$ cat config.mk
export PLATFORM = ihp-sg13g2
export DESIGN_NAME = pong_game_ctrl
export DESIGN_NICKNAME = d
export VERILOG_FILES = /design/src/rtl/pong_pkg.sv /design/src/rtl/pong_start_edge.sv /design/src/rtl/pong_game_ctrl.sv
export SDC_FILE = /design/constraint.sdc
export NUM_CORES = 1
export LEC_CHECK = 0
export BUFFER_PORTS_ARGS = -buffer_cell sg13g2_buf_4
export CORE_MARGIN = 24
export CORE_UTILIZATION = 50
export DETAILED_ROUTE_END_ITERATION = 12
export PLACE_DENSITY = 0.72
export SYNTH_ARGS = -nofsm -noshare
export SYNTH_HDL_FRONTEND = slang
export SYNTH_SLANG_ARGS = --single-unit
$ cat constraint.sdc
create_clock -name i_Clk -period 2.66 [get_ports i_Clk]
set_input_delay 0 -clock i_Clk [delete_from_list [all_inputs] [get_ports i_Clk]]
set_output_delay 0 -clock i_Clk [all_outputs]
set_load 0.1 [all_outputs]
$ cat src/rtl/pong_pkg.sv
// Shared Pong definitions: controller state encoding, coordinate/score widths
// and the default playfield geometry used by the ball, paddle and game stages.
package pong_pkg;

    localparam int unsigned COORD_W       = 6;
    localparam int unsigned SCORE_W       = 4;

    localparam int unsigned GAME_WIDTH    = 40;
    localparam int unsigned GAME_HEIGHT   = 30;
    localparam int unsigned PADDLE_HEIGHT = 6;
    localparam int unsigned SCORE_LIMIT   = 9;

    typedef enum logic [2:0] {
        ST_IDLE       = 3'd0,
        ST_RUNNING    = 3'd1,
        ST_POINT      = 3'd2,
        ST_SERVE_WAIT = 3'd3,
        ST_GAME_OVER  = 3'd4
    } game_state_e;

endpackage

$ cat src/rtl/pong_start_edge.sv
// Start button edge detector: registers the (already debounced) start level and
// emits a registered one-cycle pulse when it is sampled high after being low.
// Ports:
//   i_Clk, i_Rst   clock, asynchronous active-high reset
//   i_Start        start button level
//   o_Start_Pulse  one-cycle registered rising-edge pulse
module pong_start_edge (
    input  logic i_Clk,
    input  logic i_Rst,
    input  logic i_Start,
    output logic o_Start_Pulse
);

    logic start_q;
    logic pulse_q;
    logic pulse_d;

    assign pulse_d = i_Start & ~start_q;

    // Start history and pulse registers.
    always_ff @(posedge i_Clk or posedge i_Rst) begin
        if (i_Rst) begin
            start_q <= 1'b0;
            pulse_q <= 1'b0;
        end else begin
            start_q <= i_Start;
            pulse_q <= pulse_d;
        end
    end

    assign o_Start_Pulse = pulse_q;

endmodule

$ cat src/rtl/pong_game_ctrl.sv
// Pong game-level controller: detects misses at the goal columns, keeps both
// scores, gates the ball/paddle stages with o_Game_On and declares the winner.
// Optional feature macro: PONG_AUTO_SERVE_EN (serve automatically after a
// non-final point instead of waiting for a new start edge).
// Ports:
//   i_Clk, i_Rst                 clock, asynchronous active-high reset
//   i_Start                      debounced start level
//   i_Ball_X, i_Ball_Y           ball position in tiles
//   i_Paddle_Y_P1, i_Paddle_Y_P2 top row of left / right paddle
//   o_Game_On                    ball/paddle enable (high only while running)
//   o_P1_Score, o_P2_Score       per-player scores
//   o_Game_Over, o_Winner        winner declared / which player (1 = P2)
module pong_game_ctrl
    import pong_pkg::*;
#(
    parameter int unsigned c_GAME_WIDTH    = GAME_WIDTH,
    parameter int unsigned c_GAME_HEIGHT   = GAME_HEIGHT,
    parameter int unsigned c_PADDLE_HEIGHT = PADDLE_HEIGHT,
    parameter int unsigned c_SCORE_LIMIT   = SCORE_LIMIT,
    parameter int unsigned c_SERVE_DLY     = 50000000
) (
    input  logic               i_Clk,
    input  logic               i_Rst,
    input  logic               i_Start,
    input  logic [COORD_W-1:0] i_Ball_X,
    input  logic [COORD_W-1:0] i_Ball_Y,
    input  logic [COORD_W-1:0] i_Paddle_Y_P1,
    input  logic [COORD_W-1:0] i_Paddle_Y_P2,
    output logic               o_Game_On,
    output logic [SCORE_W-1:0] o_P1_Score,
    output logic [SCORE_W-1:0] o_P2_Score,
    output logic               o_Game_Over,
    output logic               o_Winner
);

    // Paddle bounds are one bit wider so a paddle near the bottom never wraps.
    localparam int unsigned YEXT_W = COORD_W + 1;

    // Reject parameter sets the datapath widths cannot represent.
    if (c_SCORE_LIMIT < 1 || c_SCORE_LIMIT > 15 || c_SERVE_DLY < 1 ||
        c_PADDLE_HEIGHT < 1 || c_GAME_WIDTH < 2 || c_GAME_WIDTH > 64 ||
        c_GAME_HEIGHT > 64) begin : g_bad_cfg
        $error("pong_game_ctrl: parameter out of range");
    end

    logic start_pulse;

    pong_start_edge u_start_edge (
        .i_Clk         (i_Clk),
        .i_Rst         (i_Rst),
        .i_Start       (i_Start),
        .o_Start_Pulse (start_pulse)
    );

    // Miss detection; P1 takes priority in the FSM.
    logic [YEXT_W-1:0] p1_hi_c;
    logic [YEXT_W-1:0] p2_hi_c;
    logic              miss_p1_c;
    logic              miss_p2_c;

    assign p1_hi_c   = {1'b0, i_Paddle_Y_P1} + YEXT_W'(c_PADDLE_HEIGHT - 1);
    assign p2_hi_c   = {1'b0, i_Paddle_Y_P2} + YEXT_W'(c_PADDLE_HEIGHT - 1);
    assign miss_p1_c = (i_Ball_X == '0) &&
                       ((i_Ball_Y < i_Paddle_Y_P1) || ({1'b0, i_Ball_Y} > p1_hi_c));
    assign miss_p2_c = (i_Ball_X == COORD_W'(c_GAME_WIDTH - 1)) &&
                       ((i_Ball_Y < i_Paddle_Y_P2) || ({1'b0, i_Ball_Y} > p2_hi_c));

    game_state_e        state_q, state_d;
    logic [SCORE_W-1:0] p1_q, p1_d;
    logic [SCORE_W-1:0] p2_q, p2_d;
    logic               over_q, over_d;
    logic               winner_q, winner_d;
    logic               game_on_q, game_on_d;
    logic               at_limit_c;

    assign at_limit_c = (p1_q == SCORE_W'(c_SCORE_LIMIT)) ||
                        (p2_q == SCORE_W'(c_SCORE_LIMIT));

`ifdef PONG_AUTO_SERVE_EN
    localparam int unsigned CNT_W = (c_SERVE_DLY > 1) ? $clog2(c_SERVE_DLY) : 1;
    logic [CNT_W-1:0] cnt_q, cnt_d;
`endif

    // State, score and output registers.
    always_ff @(posedge i_Clk or posedge i_Rst) begin
        if (i_Rst) begin
            state_q   <= ST_IDLE;
            p1_q      <= '0;
            p2_q      <= '0;
            over_q    <= 1'b0;
            winner_q  <= 1'b0;
            game_on_q <= 1'b0;
`ifdef PONG_AUTO_SERVE_EN
            cnt_q     <= '0;
`endif
        end else begin
            state_q   <= state_d;
            p1_q      <= p1_d;
            p2_q      <= p2_d;
            over_q    <= over_d;
            winner_q  <= winner_d;
            game_on_q <= game_on_d;
`ifdef PONG_AUTO_SERVE_EN
            cnt_q     <= cnt_d;
`endif
        end
    end

    // Next-state and next-output logic.
    always_comb begin
        state_d  = state_q;
        p1_d     = p1_q;
        p2_d     = p2_q;
        over_d   = over_q;
        winner_d = winner_q;
`ifdef PONG_AUTO_SERVE_EN
        cnt_d    = cnt_q;
`endif
        case (state_q)
            ST_IDLE: begin
                if (start_pulse) state_d = ST_RUNNING;
            end
            ST_RUNNING: begin
                if (miss_p1_c) begin
                    p2_d    = p2_q + SCORE_W'(1);
                    state_d = ST_POINT;
                end else if (miss_p2_c) begin
                    p1_d    = p1_q + SCORE_W'(1);
                    state_d = ST_POINT;
                end
            end
            ST_POINT: begin
                if (at_limit_c) begin
                    state_d  = ST_GAME_OVER;
                    over_d   = 1'b1;
                    winner_d = (p2_q == SCORE_W'(c_SCORE_LIMIT));
                end else begin
`ifdef PONG_AUTO_SERVE_EN
                    state_d = ST_SERVE_WAIT;
                    cnt_d   = '0;
`else
                    state_d = ST_IDLE;
`endif
                end
            end
`ifdef PONG_AUTO_SERVE_EN
            ST_SERVE_WAIT: begin
                if (cnt_q == CNT_W'(c_SERVE_DLY - 1)) state_d = ST_RUNNING;
                else cnt_d = cnt_q + CNT_W'(1);
            end
`endif
            ST_GAME_OVER: begin
                if (start_pulse) begin
                    state_d  = ST_RUNNING;
                    p1_d     = '0;
                    p2_d     = '0;
                    over_d   = 1'b0;
                    winner_d = 1'b0;
                end
            end
            default: state_d = ST_IDLE;
        endcase
        game_on_d = (state_d == ST_RUNNING);
    end

    assign o_Game_On   = game_on_q;
    assign o_P1_Score  = p1_q;
    assign o_P2_Score  = p2_q;
    assign o_Game_Over = over_q;
    assign o_Winner    = winner_q;

endmodule

==> summary.md, run 1 <==
The post-route netlist has 21.3% of its cells at a drive strength greater than 1. The tools report the total negative setup slack as 0 ps. The final critical path takes up 47.8% of the cycle.

The number of detailed-route iterations in the first pass was 4; the starting DRC count in detailed routing was 97. The cell area that synthesis handed to floorplanning was 2260 sq um. Summing the sequential cell areas from Yosys gives 32.6% of the chip area. Counting the buffers created by CTS gives 5.

The tools report the net total in the final layout as 244. The flow inserted 0 tap cells. In this run the static leakage power is 110 nW. Setup repair after global routing left no endpoint under its margin. Counting every net in the synthesized netlist gives 197.

The cell sitting at the root of the clock tree is a sg13g2_buf_2. The number of max-slew violations in the final report was 0. Using the TritonRoute via totals, the vias-per-cell ratio works out to 6.36. Data arrives at the worst endpoint at 1340 ps.

The global placer's final weighted congestion came out at 0.548. The die outline width was 115 um. The synthesized design contains 15 register bits. The number of endpoints with negative hold slack in the final report came out at 0. The area growth from synthesis to layout is 25.6%.

TritonCTS built the clock tree. The routed length per instance is 23.7 um. The setup path with the least slack is of type in -> reg. The logs give 1490 ps for the internal reg-to-reg setup slack and 2 for the maximum root-to-sink buffer count. The tool flagged a number of max-cap violations equal to 0. Detailed placement finished with a half-perimeter wire length of 4240 um. Count of port buffers added during placement: 37. The internal portion of the total power is 0.000555 W. Overall global routing resource usage: 5.60%. Once the clock tree was built, the setup fixing pass inserted 0 buffers. The power per standard cell area was 332 nW/um^2. The starting density of the core is 52.6%, and the CTS clock-pin slew for the worst setup and hold paths is 50 ps.

The worst ir drop on vdd is 2.55 mV. The netlist uses 29 different library cells. Setup violations remaining at the end of the flow were counted as 0. For this run, design rule violations remaining after detail routing come to 0.

The number of antenna diodes in the final layout is 0. The transition time at the pin with the least slew margin is 272 ps. Clock tree synthesis found a total of 15 sinks. The run gives 4290 sq um as the core region area. Per report_power, the sequential group accounts for 44.8% of the total. In this run the power spent charging and discharging nets is 0.000386 W. The mean instance size in the synthesized netlist is 13.3 sq um, and the smallest hold slack is 80.4 ps. Entering global routing, the biggest net connects 9 pins. The flow ran to the end, and the final reports show no timing, DRC or antenna violations.

The worst setup path is launched from an input port. The via count of the first global-routing pass is 1338, and the largest clock skew in the final design is 5.81 ps. The routed design could run at a clock period as short as 1270 ps. The number of levels in the clock H-tree is 2, and the die outline height is 115 um. In this run the worst path has a maximum fanout of 8. Summed over all layers, the routed wires come to 5110 um. Number of max-fanout violations in the final report: 0.

Sort of element at the end of the critical path: a register. Fill cells in the final layout number 220. The fraction of power spent switching nets is 41.0%, and the number of antenna violations at the first check in global routing is 0. The share of total power in the clock network is 9.5%. The tools report the global-route congestion overflow total as 0. The total via count after detailed routing came out at 1374. The worst hold path belongs to the class in -> async. The logs give 1 for the number of synthesis warnings and 2730 ps for the data required time at the worst endpoint. Per report_power, the combinational group accounts for 45.7% of the total.

Number of placement rows: 17. The floorplan step defined a die boundary enclosing 13300 sq um. The logs give 0 for the count of nets left with antenna violations after detail routing and 735 sq um for the area of all sequential standard cells. The global-route wire length before repair was 8060 um. Synthesis produced a netlist whose cell count is 170.

For the worst-skew pair, the clock arrives at the later sink with an insertion delay of 180 ps. Timing would allow up to 787 MHz. The headroom to the max-slew limit was 89.2%; the top-level port count was 38. The area occupied by multi-input gates came out at 1380 sq um.
==> metrics by stage <==
stage,worst slack (ps),utilization (%),area [sq um],instances,total power (W)
6_report,1390,66.1,2840,216,0.000942
5_1_grt,1250,66.1,2840,216,0.000984
4_1_cts,1390,66.1,2840,216,0.000946
3_5_place_dp,1190,64.6,2770,209,0.000857
3_3_place_gp,1320,64.6,2770,209,0.000847
2_1_floorplan,1400,-,2260,170,0.000730
==> cells in the final DEF, fill, tap and decap left out, drive strengths merged <==
cell,instances
dlygate4sd3,1
xnor2,1
o21ai,16
a221oi,5
nor2b,10
mux2,4
a21o,8
nor4,3
nand4,9
nand3b,2
and2,8
or4,2
dfrbpq,15
inv,14
xor2,2
buf,49
or3,3
a22oi,3
nand3,8
nor2,10
or2,2
nand2b,10
nor3,6
nand2,18
a21oi,7
==> worst max-delay path, stage by stage <==
cell             delay, ps
sg13g2_buf_4            70
sg13g2_buf_1           140
sg13g2_nand2_1          80
sg13g2_a221oi_1        230
sg13g2_a21o_1          120
sg13g2_a221oi_1         80
sg13g2_or4_1           210
sg13g2_buf_1           150
sg13g2_a21o_1          150
sg13g2_mux2_1          110
==> final cells by class <==
class	instances	area share [%]
multi-input combinational	137	48.5
sequential	15	25.9
timing repair buffer	45	21.3
inverter	13	2.50
clock buffer	5	1.60
clock inverter	1	0.192
==> path summary, 6_finish.rpt <==
kind                                       from                    endpoint  depth (start not counted)
max reg2reg                          state_q[2]               o_P2_Score[3]                          7
max                                 i_Ball_Y[1]               o_P2_Score[3]                         10
min reg2reg                u_start_edge.start_q  u_start_edge.o_Start_Pulse                          1
min in group i_Clk                  i_Ball_X[5]                  state_q[1]                          4
min                                       i_Rst               o_P1_Score[1]                          2
max in group asynchronous                 i_Rst               o_P2_Score[2]                          4
==> logic make-up (layout without fill, tap and decap cells) <==
logic type / count (synthesis) / count (layout) / share of synthesized area [%]
buffers and inverters: 18 / 64 / 6.51
muxes: 4 / 4 / 3.22
DFF: 15 / 15 / 32.6
and+or+nand+nor: 91 / 91 / 37.1
AOI/OAI and AO/OA: 39 / 39 / 18.7
xor gates and xnor gates: 3 / 3 / 1.93
==> layer usage <==
layer	vias up	track usage (%)	wire length (um)
Metal1	705	-	-
Metal2	623	14.1	2590
Metal3	46	8.80	2320
Metal4	0	0.148	210
Metal5	-	0	0
==> synthesized netlist by cell type <==
library cell / count / area share, %
sg13g2_nand2b_2: 2 / 1.3
sg13g2_nand2_1: 18 / 5.8
sg13g2_xnor2_1: 1 / 0.64
sg13g2_and2_1: 8 / 3.2
sg13g2_buf_2: 1 / 0.40
sg13g2_a221oi_1: 5 / 3.2
sg13g2_nor4_1: 3 / 1.4
sg13g2_nand4_1: 9 / 4.3
sg13g2_nand3_1: 8 / 3.2
sg13g2_or2_1: 2 / 0.80
sg13g2_buf_8: 1 / 1.0
sg13g2_mux2_1: 4 / 3.2
sg13g2_a21o_1: 7 / 3.9
sg13g2_dfrbpq_1: 15 / 33
sg13g2_a21o_2: 1 / 0.64
sg13g2_nor2b_1: 10 / 4.0
sg13g2_inv_1: 13 / 3.1
sg13g2_xor2_1: 2 / 1.3
sg13g2_or4_1: 2 / 1.3
sg13g2_nor3_1: 6 / 2.4
sg13g2_nand3b_1: 2 / 1.1
sg13g2_a22oi_1: 3 / 1.4
sg13g2_a21oi_1: 6 / 2.4
sg13g2_a21oi_2: 1 / 0.64
sg13g2_buf_4: 3 / 1.9
sg13g2_nor2_1: 10 / 3.2
sg13g2_or3_1: 3 / 1.7
sg13g2_nand2b_1: 8 / 3.2
sg13g2_o21ai_1: 16 / 6.4
==> flip-flops by register name, indices dropped and copies added (netlist names) <==
signal	count
o_P2_Score	4
o_Winner	1
u_start_edge.start_q	1
state_q	3
o_Game_Over	1
u_start_edge.o_Start_Pulse	1
o_P1_Score	4
==> timing repair <==
action / in CTS / in global routing
hold buffers: 1 / 0
gates resized for setup: 0 / 0
endpoints found under the hold margin: 2 / 0
==> power groups by stage <==
stage,sequential [W],combinational (W),clock (W)
finish,0.000422,0.000430,0.0000893
global route,0.000429,0.000456,0.0000984
CTS,0.000422,0.000432,0.0000911
detailed placement,0.000426,0.000430,0
global placement,0.000423,0.000424,0
floorplan,0.000592,0.000138,0
Power figures use the tool's default switching activity.
==> run 2, diff against run 1 <==
--- a/config.mk
+++ b/config.mk
@@ -5,6 +5,7 @@
 export SDC_FILE = /design/constraint.sdc
 export NUM_CORES = 1
 export LEC_CHECK = 0
+export ABC_AREA = 1
 export BUFFER_PORTS_ARGS = -buffer_cell sg13g2_buf_4
 export CORE_MARGIN = 24
 export CORE_UTILIZATION = 50
==> constraint.sdc (replaced) <==
create_clock -name i_Clk -period 1.3 [get_ports i_Clk]
set_input_delay 0 -clock i_Clk [delete_from_list [all_inputs] [get_ports i_Clk]]
set_output_delay 0 -clock i_Clk [all_outputs]
set_load 0.1 [all_outputs]
==> summary.md, run 2 <==
Final critical path time including I/O delays and setup: 1080 ps. For the largest clock skew in the final design, the log shows 16.0 ps (+10.2 ps). The die outline width was 115 um (-0.23%); the total detailed-routing wirelength was 4770 um (-6.8%).

The net total in the final layout is 275 (+13%), and the area fraction in and, or, nand and nor cells after synthesis is 48.4% (+11 points). CTS clock-pin slew for the worst setup and hold paths: 60 ps (about the same). The tools report the worst flop-to-flop path startpoint as state_q[0]. The count of port buffers added during placement is 37 (unchanged), and the number of placement rows is 17 (unchanged). The startpoint-to-endpoint class of the critical path was reg -> reg.

In the post-synthesis netlist, the biggest area contributors are sg13g2_dfrbpq_1, sg13g2_nand2_1, sg13g2_nand3_1. Global-route congestion overflow total: 0 (unchanged). Number of levels in the clock H-tree: 2 (unchanged). Number of max-fanout violations in the final report: 0 (unchanged). The maximum clock rate was 929 MHz; the data required time at the worst endpoint was 1370 ps (-1360 ps).

The endpoint arrival time on the critical path is 1140 ps (-200 ps). Routed length per instance: 19.3 um (-19%). The total via count after detailed routing was 1272 (-7.4%); the maximum root-to-sink buffer count was 2 (unchanged). In this run the most critical hold path is launched from i_Ball_X[0]. The tools report the count of nets left with antenna violations after detail routing as 0 (unchanged).

The via count of the first global-routing pass was 1380 (+3.1%). The logs give 5 (unchanged) for the CTS buffer count and 0 (unchanged) for the count of inserted tapcells. The number of maximum-capacitance constraint violations is 0 (unchanged). The tools report the number of synthesis warnings as 1 (unchanged). The power per standard cell area is 762 nW/um^2 (+130%).

The run gives 240 (+15%) as the cell count after placement. The run gives 8.5% (-1.0 points) as the share of total power in the clock network. In the synthesized netlist, the cells that appear most often are sg13g2_nand2_1, sg13g2_inv_1, sg13g2_nand3_1, sg13g2_nor2_1.

For the top-level port count, the log shows 38 (unchanged). The tightest min-delay check is of the in -> reg type. The number of antenna violations at the first check in global routing is 0 (unchanged). The die outline height is 115 um (-0.23%), and the largest fanout on the critical path is 8 (unchanged).

The fill cell instance count of the final layout came out at 217 (-1.4%). The routed length on Metal2 came out at 2800 um (+8.4%). Register area share after synthesis: 32.8% (+0.26 points). The largest individual stage delay along the critical path comes from the cell sg13g2_dfrbpq_1.

Core region area: 4290 sq um (unchanged). The final core utilization was 66.8% (+0.68 points); the number of failing setup endpoints in the final timing report was 0 (unchanged). The run gives 52.2% (-0.42 points) as the starting density of the core. For the switching power of the nets, the log shows 0.000960 W (+150%).

The tree is rooted in a sg13g2_buf_2. The most critical setup path has its startpoint at state_q[0]. In the finished design, the share of the clock period the worst path needs comes to 82.8%. The cell type with the largest total area after synthesis is sg13g2_dfrbpq_1. The Metal4 wirelength from detailed routing is 30 um (-86%). STA classifies the critical path endpoint as a register. The placed wire-length estimate was 4050 um (-4.4%); the global placer's final weighted congestion was 0.488 (-11%).

Leaving out fill and tap cells, the most frequent cell in the layout is sg13g2_nand2_1. The remaining design rule violation count is 0 (unchanged), and the starting DRC count in detailed routing is 78 (-20%). The fraction of power spent switching nets was 43.9% (+2.9 points). The run gives 0 ps (unchanged) as the total negative setup slack. The full die area is 13200 sq um (-0.47%). The worst ir drop on vdd is 31.5 mV (+1100%), and the diode insertion count for antenna repair is 0 (unchanged).

Setup repair after global routing left no endpoint under its margin. TritonCTS built the clock tree. The area share of the largest cell type after synthesis came out at 32.8% (+0.26 points). The overall global routing resource usage was 5.50% (-0.10 points); the TritonCTS sink count was 15 (unchanged). The fraction of layout cells with a size suffix above 1 is 26.7% (+5.4 points), and the average via count per standard cell is 5.15 (-19%). The transition time at the pin with the least slew margin is 222 ps (-49.5 ps), and the global-route wire length before repair is 8070 um (+0.19%). The proportion of power drawn by flip-flops and latches is 41.9% (-2.9 points).

The tools report the power share of the combinational group as 49.6% (+3.9 points). The internal power summed over all cells was 0.00122 W (+120%). The number of instances in the synthesized netlist came out at 200 (+18%). The flow ran to the end, and the final reports show no timing, DRC or antenna violations.

The total Metal3 wirelength after detailed routing was 1930 um (-17%). The cell area after synthesis was 2240 sq um (-0.80%); the portion of netlist area occupied by mux cells was 0% (-3.2 points). Number of endpoints with negative hold slack in the final report: 0 (unchanged).

Relative area change from synthesis to final layout: 28.0%. The signal on the critical path passes through inv_1 > nand3_1 > nor2_1 > inv_1 > nand2_2 > buf_1 > nand2_2 > nand2_1 > nand2_1. The flip-flop and latch count after synthesis came out at 15 (unchanged). The headroom to the max-slew limit is 91.1% (+2.0 points), and the insertion delay to the later sink of the worst-skew pair is 180 ps (about the same). The area occupied by multi-input gates is 1320 sq um (-4.4%), and the area of all sequential standard cells is 735 sq um (unchanged).

The final non-filler cell total came out at 247 (+14%). For the maximum number of pins on one net before global-route repair, the log shows 9 (unchanged). The fraction of the mapped netlist area in compound gates was 9.07% (-9.7 points). STA classifies the critical path startpoint as a register.

The number of detailed-route iterations in the first pass is 4 (unchanged), and the delay of the slowest cell on the worst path is 210 ps (-20 ps). The count of unique library cells instantiated by Yosys was 22 (-24%); the static power due to leakage was 110 nW (-0.34%). In the synthesized netlist the dominant register cell turns out to be sg13g2_dfrbpq_1.

For the total nets after synthesis, the log shows 227 (+15%). The xor/xnor share of the synthesized area was 1.30% (-0.63 points). The most used standard cell by instance count after synthesis was sg13g2_nand2_1.

By area, the combinational part of the netlist is dominated by simple AND/OR/NAND/NOR gates. The number of max-slew violations in the final report is 0 (unchanged). In the layout the commonest cells are sg13g2_nand2_1, sg13g2_buf_4, sg13g2_inv_1. Mean instance size in the synthesized netlist: 11.2 sq um (-16%).
-- run 2: changes by cell type after synthesis, sizes merged, moves of 8 or more --
cell | previous run | this run
a21o | 8 | 0
inv | 13 | 33
nand2 | 18 | 65
nand2b | 10 | 1
nand3 | 8 | 23
nor2 | 10 | 24
o21ai | 16 | 7
-- run 2: kinds of logic after synthesis --
kind of cell / after synthesis
AO/OA/AOI/OAI: 21
XOR/XNOR: 2
flip-flops: 15
buffers and inverters: 33
AND/OR/NAND/NOR: 129
-- run 2: power by group through the flow --
| stage | clock (W) | combinational (W) | sequential [W] |
|---|---|---|---|
| 2_1_floorplan | 0 | 0.000369 | 0.00133 |
| 3_3_place_gp | 0 | 0.00107 | 0.000916 |
| 3_5_place_dp | 0 | 0.00109 | 0.000924 |
| 4_1_cts | 0.000187 | 0.00109 | 0.000916 |
| 5_1_grt | 0.000210 | 0.00117 | 0.000931 |
| 6_report | 0.000185 | 0.00108 | 0.000916 |
-- run 2: worst paths after layout --
check,to,cells after the start,slack (ps)
worst max register to register,o_P2_Score[0],9,220
worst min-delay path,state_q[1],5,90
min in group asynchronous,o_P2_Score[1],2,200
max in group asynchronous,o_Winner,3,800
worst max-delay path,o_P2_Score[0],9,220
worst min register to register,u_start_edge.o_Start_Pulse,1,230
-- run 2: worst max-delay path, delay by kind of cell, from the launching register on --
| kind | cells | cell delay (ps) |
|---|---|---|
| simple gates | 6 | 450 |
| flops | 1 | 210 |
| buf+inv | 3 | 310 |
-- run 2: layout make-up --
cell class | count | area share, %
clock buffers | 5 | 1.58
multi-input cells | 152 | 45.9
inverters | 33 | 6.59
repair buffers | 41 | 20.1
clock inverters | 1 | 0.190
flip-flops and latches | 15 | 25.6
-- run 2: repair_timing --
action	CTS	global route
hold buffers	1	0
setup buffers	0	0
endpoints found under the hold margin	2	0
resized for setup	0	0
-- run 2: metal layers --
layer | GRT usage (%) | vias up | share of wire [%]
Metal5 | 0 | - | 0
Metal4 | 0.148 | 0 | 0.63
Metal3 | 8.25 | 8 | 41
Metal2 | 14.4 | 522 | 59
Metal1 | - | 742 | -
-- run 2: through the flow --
| step | hold slack [ps] | setup slack, ps | area [sq um] | power, W |
|---|---|---|---|---|
| detailed placement | 96.3 | 228 | 2800 | 0.00201 |
| floorplan | 32.2 | 114 | 2240 | 0.00170 |
| global route | 106 | 77.0 | 2860 | 0.00231 |
| finish | 95.0 | 224 | 2860 | 0.00218 |
| global placement | 95.1 | 299 | 2800 | 0.00199 |
| CTS | 97.3 | 224 | 2860 | 0.00220 |
==> run 3, diff against run 2 <==
==> constraint.sdc (replaced) <==
create_clock -name i_Clk -period 1 [get_ports i_Clk]
set_input_delay 0 -clock i_Clk [delete_from_list [all_inputs] [get_ports i_Clk]]
set_output_delay 0 -clock i_Clk [all_outputs]
set_load 0.1 [all_outputs]
==> summary.md, run 3 (synthesis gave the netlist of run 2 again) <==
Endpoint of the most critical register-to-register path: o_P1_Score[1]. The path type of the worst min-delay path is in -> reg. The flow ran to the end, but the final reports show violations. Total Metal3 wirelength after detailed routing: 1930 um (-0.31%). In this run the most critical hold path is launched from i_Ball_X[0]. Core region area: 4290 sq um (unchanged). Metal4 wirelength from detailed routing: 109 um (+260%). Setup slack of the critical path after layout: -6.04 ps (-230 ps). Among all stages on the critical path, the largest delay is contributed by sg13g2_dfrbpq_2. Overall global routing resource usage: 5.59% (+0.088 points).

The signal on the critical path passes through inv_4 > nand3_1 > nor2_2 > inv_2 > nand2_2 > buf_1 > nand3_1 > nand2_1. Insertion delay to the later sink of the worst-skew pair: 180 ps (about the same). The cell repeated most along the worst path was sg13g2_nand3_1. The final reports fail on negative setup slack.

The transition time at the pin with the least slew margin is 230 ps (+7.78 ps), and the starting density of the core is 52.2% (unchanged). For the remaining design rule violation count, the log shows 0 (unchanged). The routed length per instance works out to 19.6 um (+1.5%). The average via count per standard cell is 5.39 (+4.6%). Worst flop-to-flop path startpoint: state_q[1]. The routed length on Metal2 was 3000 um (+6.9%); the power per standard cell area was 1000 nW/um^2 (+31%). The die outline height was 115 um (unchanged). The maximum number of pins on one net before global-route repair was 9 (unchanged).

The count of nets left with antenna violations after detail routing was 0 (unchanged); the global-route congestion overflow total was 0 (unchanged). The tools report the data required time at the worst endpoint as 1060 ps (-310 ps). Worst reg2reg path depth: 8 (-1).

The fraction of layout cells with a size suffix above 1 was 31.9% (+5.2 points); the count of port buffers added during placement was 37 (unchanged). The proportion of power drawn by flip-flops and latches came out at 40.6% (-1.3 points). Setup repair after global routing could not meet its margin everywhere. The starting DRC count in detailed routing was 79 (+1.3%); the full die area was 13200 sq um (unchanged).

Highest routing layer actually used: Metal4. The worst hold path depth is 5 (unchanged), and the worst ir drop on vdd is 4.75 mV (-85%). For the internal reg-to-reg setup slack, the log shows -6 ps (-230 ps).

The number of endpoints with negative hold slack in the final report was 0 (unchanged); the number of maximum-capacitance constraint violations was 0 (unchanged). The total detailed-routing wirelength came out at 5030 um (+5.6%). Setup slack after placement: -2.11 ps (-230 ps). The run gives 0 (unchanged) as the number of antenna violations at the first check in global routing.

The final core utilization was 69.9% (+3.1 points). The CTS clock-pin slew for the worst setup and hold paths is 50 ps (about the same), and the global-route wire length before repair is 8100 um (+0.36%). The top-level port count is 38 (unchanged), and the die outline width is 115 um (unchanged). The maximum clock rate came out at 994 MHz (+7.0%). For the global placer's final weighted congestion, the log shows 0.508 (+4.0%).

The share of total power in the clock network is 8.9% (+0.4 points), and the placed wire-length estimate is 4210 um (+3.7%). The logs give 241 (+0.42%) for the cell count after placement and 1385 (+0.36%) for the via count of the first global-routing pass. The most common cell after layout, fill and taps aside was sg13g2_nand2_1. For the total power consumption of the routed design, the log shows 0.00300 W (+37%). Sort of element at the end of the critical path: a register. The switching power of the nets was 0.00129 W (+34%). The net total in the final layout was 283 (+2.9%); the endpoint arrival time on the critical path was 1070 ps (-70 ps). The count of inserted tapcells was 0 (unchanged); the critical path buffer and inverter count was 3 (unchanged).

The tools report the critical path startpoint category as a register. The run gives 2 (unchanged) as the number of levels in the clock H-tree. The clock tree root buffer cell is sg13g2_buf_2. The static power due to leakage came out at 98.8 nW (-9.9%).

Leaving out fill and tap cells, the most frequent cells in the layout are sg13g2_nand2_1, sg13g2_buf_4, sg13g2_inv_1. The portion of the clock cycle consumed by the worst path in the final layout works out to 101% (+18 points). The startpoint-to-endpoint class of the critical path was reg -> reg. The diode insertion count for antenna repair was 0 (unchanged).

The TritonCTS sink count was 15 (unchanged); the relative area change from synthesis to final layout was 33.9%. TritonCTS built the clock tree. The headroom to the max-slew limit came out at 90.8% (-0.31 points). The fraction of power spent switching nets works out to 43.1% (-0.87 points). The number of max-slew violations in the final report was 0 (unchanged); the number of failing setup endpoints in the final timing report was 1 (+1). The number of placement rows came out at 17 (unchanged).

The logs give 1385 (+8.9%) for the total via count after detailed routing and 257 (+4.0%) for the final non-filler cell total. The number of detailed-route iterations in the first pass was 4 (unchanged). The run gives 5 (unchanged) as the CTS buffer count.

The power share of the combinational group is 50.5% (+0.9 points), and the internal power summed over all cells is 0.00171 W (+39%). In this design, the largest share of critical-path delay is due to simple AND/OR/NAND/NOR gates. The largest fanout on the critical path is 6 (-2), and the number of max-fanout violations in the final report is 0 (unchanged).

Final critical path time including I/O delays and setup: 1010 ps (-70.3 ps). For the maximum root-to-sink buffer count, the log shows 2 (unchanged). The path with the worst hold slack has its endpoint at state_q[1].

The logs give 83.4 ps (-11.6 ps) for the smallest hold slack and 2.52 ps (-13.5 ps) for the largest clock skew in the final design. The delay of the slowest cell on the worst path came out at 210 ps (about the same).
==> run 3: cell count changes in the layout (fill, tap and decap cells not counted), moves of 2 or more <==
cell | before | now
sg13g2_inv_4 | 0 | 2
sg13g2_buf_1 | 3 | 10
sg13g2_dfrbpq_2 | 0 | 8
sg13g2_dfrbpq_1 | 15 | 7
sg13g2_inv_1 | 29 | 26
==> run 3: power by group through the flow <==
stage / Sequential, W / Clock (W) / Combinational [W]
after floorplan: 0.00175 / 0 / 0.000477
after global placement: 0.00121 / 0 / 0.00142
after detailed placement: 0.00123 / 0 / 0.00144
after CTS: 0.00121 / 0.000275 / 0.00145
after global routing: 0.00123 / 0.000306 / 0.00162
final: 0.00122 / 0.000267 / 0.00151
==> run 3: worst reg2reg max path: stages, from the launching register on <==
cell	delay (ps)
sg13g2_dfrbpq_2	210
sg13g2_inv_4	30
sg13g2_nand3_1	150
sg13g2_nor2_2	120
sg13g2_inv_2	60
sg13g2_nand2_2	80
sg13g2_buf_1	100
sg13g2_nand3_1	90
sg13g2_nand2_1	50
==> run 3: worst max path at each step <==
stage / cells past startpoint / to / startpoint
3_5_place_dp: 14 / o_P1_Score[3] / i_Paddle_Y_P2[1]
5_1_grt: 8 / o_P1_Score[1] / state_q[1]
2_1_floorplan: 7 / o_P1_Score[3] / state_q[0]
4_1_cts: 8 / o_P2_Score[2] / state_q[1]
3_3_place_gp: 15 / o_P2_Score[1] / i_Ball_Y[2]
6_report: 8 / o_P1_Score[1] / state_q[1]
==> run 3: repair_timing <==
action | 4_1_cts | 5_1_grt
setup buffers | 2 | 5
pin swaps | 2 | 12
endpoints found under the setup margin | 4 | 10
resized for setup | 0 | 9
hold endpoints to repair | 2 | 0
cloned | 0 | 0
hold buffers | 1 | 0
==> run 3: per-stage QoR <==
step                      setup TNS [ps]  instance area (sq um)
after global placement                 0                   2830
after CTS                              0                   2920
after detailed placement           -2.11                   2830
after floorplan                        0                   2250
final                              -6.04                   3000
after global routing                -422                   3000
==> run 3: cell type report <==
type | count | area [sq um]
sequential | 15 | 749
inverter | 33 | 201
fill | 231 | 1290
clock buffer | 7 | 59.9
clock inverter | 1 | 5.44
timing repair buffer | 49 | 659
multi-input combinational | 152 | 1320
==> run 3: routing by layer <==
metal   global-route usage [%]  vias up
Metal1                       -      761
Metal2                    15.4      596
Metal3                    7.91       28
Metal4                       0        0
Metal5                       0        -
